<file path="src/rtl/inst_encoder.sv">
// RV32I instruction encoder with a 2-entry output buffer.
// Each accepted request is tagged with a sequential word address.
module inst_encoder #(
    parameter int ADDR_W = 8
) (
    input  logic              clk,
    input  logic              rst,
    input  logic              clr,
    input  logic              in_valid,
    output logic              in_ready,
    input  logic [2:0]        in_type,
    input  logic [4:0]        in_func,
    input  logic [4:0]        in_rd,
    input  logic [4:0]        in_rs1,
    input  logic [4:0]        in_rs2,
    input  logic [31:0]       in_imm,
    output logic              out_valid,
    input  logic              out_ready,
    output logic [31:0]       out_word,
    output logic              out_err,
    output logic [ADDR_W-1:0] out_addr
);

    localparam logic [2:0] T_R = 3'd0;
    localparam logic [2:0] T_I = 3'd1;
    localparam logic [2:0] T_B = 3'd2;
    localparam logic [2:0] T_J = 3'd3;
    localparam logic [2:0] T_U = 3'd4;

    localparam logic [4:0] F_ADD  = 5'd0;
    localparam logic [4:0] F_SUB  = 5'd1;
    localparam logic [4:0] F_SLL  = 5'd2;
    localparam logic [4:0] F_SLT  = 5'd3;
    localparam logic [4:0] F_XOR  = 5'd4;
    localparam logic [4:0] F_SRL  = 5'd5;
    localparam logic [4:0] F_SRA  = 5'd6;
    localparam logic [4:0] F_OR   = 5'd7;
    localparam logic [4:0] F_AND  = 5'd8;
    localparam logic [4:0] F_ADDI = 5'd9;
    localparam logic [4:0] F_ANDI = 5'd10;
    localparam logic [4:0] F_ORI  = 5'd11;
    localparam logic [4:0] F_XORI = 5'd12;
    localparam logic [4:0] F_SLLI = 5'd13;
    localparam logic [4:0] F_SRLI = 5'd14;
    localparam logic [4:0] F_SRAI = 5'd15;
    localparam logic [4:0] F_SLTI = 5'd16;
    localparam logic [4:0] F_EQL  = 5'd17;
    localparam logic [4:0] F_LT   = 5'd18;
    localparam logic [4:0] F_GE   = 5'd19;

    localparam logic [6:0] OP_R   = 7'b0110011;
    localparam logic [6:0] OP_I   = 7'b0010011;
    localparam logic [6:0] OP_B   = 7'b1100011;
    localparam logic [6:0] OP_JAL = 7'b1101111;
    localparam logic [6:0] OP_LUI = 7'b0110111;

    localparam logic [31:0] NOP_WORD = 32'h0000_0013;
    localparam logic [6:0]  F7_ALT   = 7'b0100000;

    logic [31:0]       enc_word;
    logic              enc_err;
    logic [2:0]        f3;
    logic [6:0]        f7;

    logic [1:0]        count;
    logic              wr_ptr;
    logic              rd_ptr;
    logic              rdy;
    logic [ADDR_W-1:0] addr_cnt;
    logic [31:0]       word_q [2];
    logic              err_q  [2];
    logic [ADDR_W-1:0] addr_q [2];

    logic              push;
    logic              pop;

    // Encode the incoming request; illegal pairs become a flagged NOP.
    always_comb begin
        enc_word = NOP_WORD;
        enc_err  = 1'b1;
        f3       = 3'b000;
        f7       = 7'b0000000;
        if (in_func <= F_GE) begin
            case (in_type)
                T_R: begin
                    if (in_func <= F_AND) begin
                        case (in_func)
                            F_ADD:   f3 = 3'b000;
                            F_SUB:   f3 = 3'b000;
                            F_SLL:   f3 = 3'b001;
                            F_SLT:   f3 = 3'b010;
                            F_XOR:   f3 = 3'b100;
                            F_SRL:   f3 = 3'b101;
                            F_SRA:   f3 = 3'b101;
                            F_OR:    f3 = 3'b110;
                            default: f3 = 3'b111;
                        endcase
                        if (in_func == F_SUB || in_func == F_SRA) begin
                            f7 = F7_ALT;
                        end
                        enc_word = {f7, in_rs2, in_rs1, f3, in_rd, OP_R};
                        enc_err  = 1'b0;
                    end
                end
                T_I: begin
                    if (in_func >= F_ADDI && in_func <= F_SLTI) begin
                        case (in_func)
                            F_ADDI:  f3 = 3'b000;
                            F_ANDI:  f3 = 3'b111;
                            F_ORI:   f3 = 3'b110;
                            F_XORI:  f3 = 3'b100;
                            F_SLLI:  f3 = 3'b001;
                            F_SRLI:  f3 = 3'b101;
                            F_SRAI:  f3 = 3'b101;
                            default: f3 = 3'b010;
                        endcase
                        if (in_func == F_SLLI || in_func == F_SRLI ||
                            in_func == F_SRAI) begin
                            // Shifts carry only a 5-bit shamt; upper field
                            // selects arithmetic vs logical.
                            if (in_func == F_SRAI) begin
                                f7 = F7_ALT;
                            end
                            enc_word = {f7, in_imm[4:0], in_rs1, f3,
                                        in_rd, OP_I};
                        end else begin
                            enc_word = {in_imm[11:0], in_rs1, f3,
                                        in_rd, OP_I};
                        end
                        enc_err = 1'b0;
                    end
                end
                T_B: begin
                    if (in_func >= F_EQL) begin
                        case (in_func)
                            F_EQL:   f3 = 3'b000;
                            F_LT:    f3 = 3'b100;
                            default: f3 = 3'b101;
                        endcase
                        enc_word = {in_imm[12], in_imm[10:5], in_rs2,
                                    in_rs1, f3, in_imm[4:1], in_imm[11],
                                    OP_B};
                        enc_err  = 1'b0;
                    end
                end
                T_J: begin
                    enc_word = {in_imm[20], in_imm[10:1], in_imm[11],
                                in_imm[19:12], in_rd, OP_JAL};
                    enc_err  = 1'b0;
                end
                T_U: begin
                    enc_word = {in_imm[31:12], in_rd, OP_LUI};
                    enc_err  = 1'b0;
                end
                default: begin
                    enc_word = NOP_WORD;
                    enc_err  = 1'b1;
                end
            endcase
        end
    end

    // Handshake terms come only from registered state and the inputs.
    always_comb begin
        in_ready  = rdy && (count < 2'd2);
        out_valid = (count != 2'd0);
        push      = in_valid && in_ready;
        pop       = out_valid && out_ready;
    end

    // Head entry of the buffer drives the output side.
    always_comb begin
        out_word = word_q[rd_ptr];
        out_err  = err_q[rd_ptr];
        out_addr = addr_q[rd_ptr];
    end

    // Buffer occupancy, pointers, address counter and ready enable.
    always_ff @(posedge clk or posedge rst) begin
        if (rst) begin
            count    <= 2'd0;
            wr_ptr   <= 1'b0;
            rd_ptr   <= 1'b0;
            addr_cnt <= '0;
            rdy      <= 1'b0;
        end else begin
            rdy <= 1'b1;
            if (clr) begin
                count    <= 2'd0;
                wr_ptr   <= 1'b0;
                rd_ptr   <= 1'b0;
                addr_cnt <= '0;
            end else begin
                if (push) begin
                    wr_ptr   <= ~wr_ptr;
                    addr_cnt <= addr_cnt + 1'b1;
                end
                if (pop) begin
                    rd_ptr <= ~rd_ptr;
                end
                count <= count + {1'b0, push} - {1'b0, pop};
            end
        end
    end

    // Buffer storage; a flush drops any same-cycle write.
    always_ff @(posedge clk or posedge rst) begin
        if (rst) begin
            for (int i = 0; i < 2; i++) begin
                word_q[i] <= '0;
                err_q[i]  <= 1'b0;
                addr_q[i] <= '0;
            end
        end else if (push && !clr) begin
            word_q[wr_ptr] <= enc_word;
            err_q[wr_ptr]  <= enc_err;
            addr_q[wr_ptr] <= addr_cnt;
        end
    end

endmodule
</file>
<file path="config.mk">
export PLATFORM = ihp-sg13g2
export DESIGN_NAME = inst_encoder
export DESIGN_NICKNAME = d
export VERILOG_FILES = /design/src/rtl/inst_encoder.sv
export SDC_FILE = /design/constraint.sdc
export NUM_CORES = 1
export LEC_CHECK = 0
export BUFFER_PORTS_ARGS = -buffer_cell sg13g2_buf_2
export CAP_MARGIN = 20
export CELL_PAD_IN_SITES_DETAIL_PLACEMENT = 1
export CELL_PAD_IN_SITES_GLOBAL_PLACEMENT = 2
export CORE_MARGIN = 22
export CORE_UTILIZATION = 41
export DETAILED_ROUTE_END_ITERATION = 8
export PLACE_DENSITY = 0.83
export RECOVER_POWER = 50
export SKIP_CTS_REPAIR_TIMING = 1
export SLEW_MARGIN = 5
export SYNTH_ARGS = -nofsm -noshare
export SYNTH_HDL_FRONTEND = slang
export SYNTH_SLANG_ARGS = --single-unit
</file>
<file path="constraint.sdc">
create_clock -name clk -period 6.9 [get_ports clk]
set_input_delay 1.725 -clock clk [delete_from_list [all_inputs] [get_ports clk]]
set_output_delay 1.725 -clock clk [all_outputs]
set_load 0.05 [all_outputs]
</file>
==> run_results.csv, run 1 <==
group,metric,value,unit
run_status,run_status,"finished, violations left",
run_status,failed_checks,"fanout limit",
yosys,synth.top_cell.area_share,47.05,%
yosys,synth-warning-count,1,
sta,tightest_slew,0.5308,ns
yosys,synth_comb_area_leader,"simple AND/OR/NAND/NOR gates",
sta,fin_tns_setup,0,ns
grt,grt_first_pass_wirelength,32960,µm
clock_tree,tritoncts,"built",
critical_path,endpoint_kind,"output port",
placed_design,hpwl,17230,µm
yosys,synth_seq_area_share,47.05,%
yosys,synth.largest_area_cell,"sg13g2_dfrbpq_1",
die,die_area,0.03908,mm²
clock_tree,max-clock-path-buffers,2,
die,chipWidth,197.7,µm
power,p_int,1.234,mW
die,nWellTaps,0,
sta,finalSetupViolations,0,
route,post_drt_wl_per_cell,31.68,µm
power,power_density,139.5,mW/mm²
sta,timing.final.hold_violations,0,
grt,routing_layer_with_the_top_usage_in_global_route,"Metal2",
clock_tree,clock-root-buffer,"sg13g2_buf_8",
yosys,postSynthCellCount,550,
layout,design_area_final,0.01107,mm²
sta,timing_max_transition_violations_final,0,
clock_tree,clock_tree.htree_level_count,4,
placed_design,dpl-instance-area,0.01032,mm²
hold_path,timing.hold.worst.class,"register to register",
yosys,yosys_register_bits,93,
layout,antenna_cells_inserted,0,
grt,grt_util_metal3,11.50,%
grt,gr-usage-all-layers,7.368,%
yosys,synth-compound-area-share,12.21,%
critical_path,crit_type,"register to output port",
critical_path,worst-path-max-fanout,8,
critical_path,worst_setup_path_start_kind,"register",
grt,grt_max_degree,17,
die,die-height,197.7,µm
yosys,mappedNetlistArea,0.009683,mm²
sta,max_clock_freq,0.3065,GHz
sta,fanout_violations,1,
power,vdd_drop_max,0.003283,V
grt,number_of_antenna_violations_at_the_first_check_in_global_routing,0,
yosys,yosys.area_share.xor_xnor,1.799,%
power,combPwrFrac,13.2,%
yosys,synth_common_cells,"93 x sg13g2_dfrbpq_1, 67 x sg13g2_mux2_1, 64 x sg13g2_o21ai_1",
route,routed-via-count,4367,
die,top_ports,103,
power,reported_net_switching_power,0.3095,mW
power,p_clk_share,33.1,%
yosys,ys.flop_type,"sg13g2_dfrbpq_1",
die,initial_core_util,41.70,%
yosys,post_synth_and_or_nand_nor_area_fraction,17.59,%
yosys,postSynthAreaPerCell,17.61,µm²
power,sequentialPowerShare,53.7,%
power,power.switching_fraction,20.04,%
clock_tree,clk_pin_slew_worst_paths,0.03,ns
yosys,count_leader_synth,"sg13g2_dfrbpq_1",
grt,grt_pass1_vias,4696,
yosys,synthTopCellsByArea,"sg13g2_dfrbpq_1 47%, sg13g2_mux2_1 13%, sg13g2_o21ai_1 6.0%",
die,core.rowCount,40,
grt,globalRoute.totalOverflow,0,
route,first_iter_violations,194,
layout,num-nets-final,736,
yosys,synth.net_count,610,
critical_path,worstPathRequired,5.18,ns
sta,unrepaired_setup_endpoints_after_global_routing,"false",
power,leakage,765.7,nW
route,totalWireLength,21450,µm
grt,gr_util_metal2,18.81,%
clock_tree,cts-buffers-inserted,17,
flow_run,drv_cap,0,
layout,area_growth_synth_to_finish,14.33,%
placed_design,gpl.final_weighted_congestion,0.5253,
route,avgViaCountPerCell,6.451,
layout,fraction_of_layout_instances_using_a_drive_strength_above_1,19.65,%
sta,relSlewSlack,78.83,%
grt,grt_use_metal4,0,%
sta,timing.final.crit_share,47.29,%
placed_design,numPortBuffers,102,
route,drtAntennaViolNets,0,
sta,finClkSkew,0.005343,ns
route,remaining_routing_drc_violations,0,
yosys,number_of_unique_standard_cell_types_used_by_synthesis,39,
critical_path,cp.arrival,1.54,ns
die,fp.coreArea,0.02322,mm²
clock_tree,clock_latency_reported_for_the_late_side_of_the_worst_skew_pair,0.30,ns
clock_tree,cts_num_sinks,93,
sta,min_period,3.263,ns
yosys,synth.area.mux_share,12.97,%
route,drtPass1Iterations,4,
==> kinds of logic after synthesis <==
logic type / count (synthesis)
AOI/OAI and AO/OA: 117
xor gates and xnor gates: 12
buffers and inverters: 72
DFF: 93
muxes: 69
other: 1
and+or+nand+nor: 186
==> stage by stage <==
stage | worst slack [ns] | power [mW] | hold slack, ns | utilization [%] | cells
floorplan | 3.362 | 0.9847 | 0.2623 | - | 550
global placement | 3.713 | 1.037 | 0.2719 | 44.45 | 657
detailed placement | 3.650 | 1.043 | 0.2762 | 44.45 | 657
CTS | 3.595 | 1.557 | 0.2841 | 47.75 | 677
global route | 3.524 | 1.594 | 0.2970 | 47.67 | 677
finish | 3.637 | 1.544 | 0.2825 | 47.67 | 677
==> cell type report <==
type,instances,area (µm²)
clock buffers,17,749.3
flip-flops and latches,93,4556
repair buffers,157,1317
clock inverters,3,16.33
tie cells,1,7.258
multi-input cells,384,4306
inverters,22,119.8
fillers,1562,12150
==> sequential cells by signal (all words and copies together), names as in the netlist <==
signal    cells
addr_q       16
err_q         2
wr_ptr        1
addr_cnt      8
word_q       62
rd_ptr        1
count         2
rdy           1
==> power by group through the flow <==
stage / Clock, mW / Sequential, mW / Combinational [mW]
2_1_floorplan: 0 / 0.831 / 0.153
3_3_place_gp: 0 / 0.835 / 0.202
3_5_place_dp: 0 / 0.837 / 0.206
4_1_cts: 0.519 / 0.830 / 0.208
5_1_grt: 0.538 / 0.834 / 0.222
6_report: 0.511 / 0.830 / 0.204
==> layout by cell type (no fill, tap or decap), types with 2 or more instances in the layout <==
cell,n
sg13g2_a21o_1,4
sg13g2_a21oi_1,22
sg13g2_a21oi_2,3
sg13g2_a221oi_1,13
sg13g2_a22oi_1,11
sg13g2_and2_1,4
sg13g2_and3_1,9
sg13g2_and4_1,5
sg13g2_buf_1,59
sg13g2_buf_16,16
sg13g2_buf_2,98
sg13g2_dfrbpq_1,93
sg13g2_inv_1,25
sg13g2_mux2_1,67
sg13g2_mux2_2,2
sg13g2_nand2_1,51
sg13g2_nand2b_1,7
sg13g2_nand2b_2,2
sg13g2_nand3_1,30
sg13g2_nand3b_1,4
sg13g2_nor2_1,34
sg13g2_nor2_2,3
sg13g2_nor2b_1,5
sg13g2_nor2b_2,5
sg13g2_nor3_1,10
sg13g2_nor4_1,3
sg13g2_o21ai_1,64
sg13g2_or2_1,6
sg13g2_or4_1,3
sg13g2_xnor2_1,5
sg13g2_xor2_1,7
==> final timing paths <==
| check | endpoint | cells after the start | start | slack (ns) |
|---|---|---|---|---|
| max | out_word[5] | 4 | rd_ptr | 3.64 |
| min | addr_q[12] | 2 | addr_q[12] | 0.28 |
| max reg2reg | word_q[53] | 7 | count[1] | 5.13 |
| min reg2reg | addr_q[12] | 2 | addr_q[12] | 0.28 |
| max in group asynchronous | word_q[59] | 5 | rst | 4.32 |
| min in group asynchronous | word_q[33] | 2 | rst | 1.77 |
==> critical path: stages, from the launching register on <==
cell and delay, ns:
sg13g2_dfrbpq_1 0.29, sg13g2_buf_1 0.27, sg13g2_buf_1 0.28, sg13g2_mux2_1 0.25, sg13g2_buf_2 0.16
==> per-layer routing <==
layer | vias to the layer above | wire (µm) | part of all wire (%)
Metal2 | 2076 | 11730 | 55
Metal4 | 0 | 320 | 1.5
Metal3 | 46 | 9391 | 44
Metal5 | - | 0 | 0
Metal1 | 2245 | - | -
(Power assumes the default switching activity.)
==> run 2, diff against run 1 <==
--- a/config.mk
+++ b/config.mk
@@ -10,9 +10,9 @@
 export CELL_PAD_IN_SITES_DETAIL_PLACEMENT = 1
 export CELL_PAD_IN_SITES_GLOBAL_PLACEMENT = 2
 export CORE_MARGIN = 22
-export CORE_UTILIZATION = 41
+export CORE_UTILIZATION = 38
 export DETAILED_ROUTE_END_ITERATION = 8
-export PLACE_DENSITY = 0.83
+export PLACE_DENSITY = 0.78
 export RECOVER_POWER = 50
 export SKIP_CTS_REPAIR_TIMING = 1
 export SLEW_MARGIN = 5
==> constraint.sdc (replaced) <==
create_clock -name clk -period 3.35 [get_ports clk]
set_input_delay 0.8375 -clock clk [delete_from_list [all_inputs] [get_ports clk]]
set_output_delay 0.8375 -clock clk [all_outputs]
set_load 0.05 [all_outputs]
==> run 2 against run 1 <==
The run still ends with fanout limit unresolved. Setup slack got worse by 2.7 ns. Design area increased by 0.15%. Sequential cell count unchanged. Critical endpoint is now out_word[23]. Largest power group unchanged.
==> run_results.csv, run 2 (synthesis results as in run 1) <==
group,metric,value,unit
critical_path,cp.arrival,1.58,ns
sta,timing.final.crit_share,72.29,%
sta,fanout_violations,1,
route,drtAntennaViolNets,0,
die,top_ports,103,
sta,fin_tns_setup,0,ns
layout,top_regs,"word_q x62, addr_q x16, addr_cnt x8",
placed_design,numPortBuffers,102,
hold_path,holdPathEnd,"word_q[3]",
clock_tree,clock_latency_reported_for_the_late_side_of_the_worst_skew_pair,0.30,ns
sta,tightest_slew,0.5349,ns
run_status,run_status,"finished, violations left",
clock_tree,cts-buffers-inserted,17,
power,power_density,286.9,mW/mm²
grt,grt_first_pass_wirelength,33980,µm
sta,relSlewSlack,78.67,%
route,remaining_routing_drc_violations,0,
die,chipWidth,203.6,µm
clock_tree,clk_pin_slew_worst_paths,0.03,ns
die,fp.coreArea,0.02530,mm²
route,avgViaCountPerCell,6.471,
sta,unrepaired_setup_endpoints_after_global_routing,"false",
critical_path,endpoint_kind,"output port",
route,post_drt_wl_per_cell,32.53,µm
grt,gr-usage-all-layers,7.139,%
critical_path,rrSetupSlack,1.71,ns
route,drtPass1Iterations,4,
route,metal4RoutedLength,328,µm
layout,num-nets-final,738,
clock_tree,clock-root-buffer,"sg13g2_buf_8",
hold_path,worst_hold_startpoint,"word_q[3]",
clock_tree,cts_num_sinks,93,
sta,min_period,2.422,ns
hold_path,timing.hold.worst.class,"register to register",
route,routed-via-count,4394,
route,first_iter_violations,204,
sta,max_clock_freq,0.4130,GHz
die,initial_core_util,38.27,%
clock_tree,tritoncts,"built",
layout,fraction_of_layout_instances_using_a_drive_strength_above_1,19.73,%
flow_run,drv_cap,0,
critical_path,worstPathRequired,2.51,ns
grt,grt_max_degree,17,
placed_design,hpwl,17860,µm
critical_path,worst-r2r-cell-count,6,
hold_path,hold_depth,2,
clock_tree,clock_tree.htree_level_count,4,
die,core.rowCount,42,
critical_path,worst_setup_path_start_kind,"register",
power,vdd_drop_max,0.002077,V
route,dr_wl_metal3,9246,µm
layout,max_flop_register,"word_q",
grt,number_of_antenna_violations_at_the_first_check_in_global_routing,0,
critical_path,worst-path-max-fanout,7,
placed_design,gpl.final_weighted_congestion,0.5283,
layout,layout_commonest_cell,"sg13g2_buf_2",
critical_path,crit_type,"register to output port",
route,metal2Wirelength,12500,µm
die,nWellTaps,0,
layout,area_growth_synth_to_finish,14.50,%
grt,globalRoute.totalOverflow,0,
run_status,failed_checks,"fanout limit",
layout,finalCoreUtilization,43.83,%
route,totalWireLength,22090,µm
layout,final_cell_mix,"99 x sg13g2_buf_2, 93 x sg13g2_dfrbpq_1, 67 x sg13g2_mux2_1",
critical_path,timing.rr.end,"word_q[30]",
layout,antenna_cells_inserted,0,
grt,grt_pass1_vias,4813,
clock_tree,max-clock-path-buffers,2,
sta,finClkSkew,0.004777,ns
power,leakage,893.3,nW
sta,timing_max_transition_violations_final,0,
sta,finalSetupViolations,0,
die,die-height,203.6,µm
die,die_area,0.04147,mm²
sta,timing.final.hold_violations,0,
layout,flip_flop_count_of_the_largest_register_after_layout,62,
critical_path,worstReg2RegStart,"count[1]",
==> run 2: cell type report <==
class / instances / area, µm²
flip-flops and latches: 93 / 4556
clock buffers: 17 / 749.3
inverters: 22 / 119.8
fillers: 1727 / 14210
clock inverters: 3 / 16.33
tie cells: 1 / 7.258
repair buffers: 159 / 1334
multi-input cells: 384 / 4306
==> run 2: critical path, stage by stage, from the launching register on <==
cell and delay (ns):
sg13g2_dfrbpq_1 0.23, sg13g2_buf_1 0.19, sg13g2_buf_1 0.24, sg13g2_buf_1 0.25
sg13g2_mux2_1 0.22, sg13g2_buf_2 0.15
==> run 2: stage by stage <==
stage	total power, mW	worst slack [ns]	hold slack [ns]	area, µm²	instances
after CTS	3.202	0.8894	0.2837	11100	679
after detailed placement	2.150	1.046	0.2756	10340	659
after floorplan	2.028	0.6998	0.2623	9683	550
after global placement	2.136	1.112	0.2704	10340	659
final	3.182	0.9284	0.2800	11090	679
after global routing	3.281	0.7956	0.2908	11090	679
==> run 2: worst max-delay path by stage <==
stage	startpoint	end	slack [ns]	cells after the start
5_1_grt	rd_ptr	out_word[23]	0.80	5
4_1_cts	rd_ptr	out_word[23]	0.89	5
6_report	rd_ptr	out_word[23]	0.93	5
3_3_place_gp	in_func[0]	word_q[50]	1.11	7
3_5_place_dp	in_func[0]	word_q[19]	1.05	7
2_1_floorplan	rst	addr_cnt[0]	0.70	1
==> run 2: report_power, final <==
group	total [mW]	switching, mW	internal [mW]
combinational	0.422	0.263	0.158
sequential	1.71	0.0416	1.67
clock	1.05	0.333	0.717
==> run 2: metal layers <==
metal	part of all wire [%]	GRT usage, %	vias to the layer above
Metal4	1.5	0.07463	2
Metal1	-	-	2254
Metal5	0.032	0	-
Metal2	57	18.53	2067
Metal3	42	10.83	71
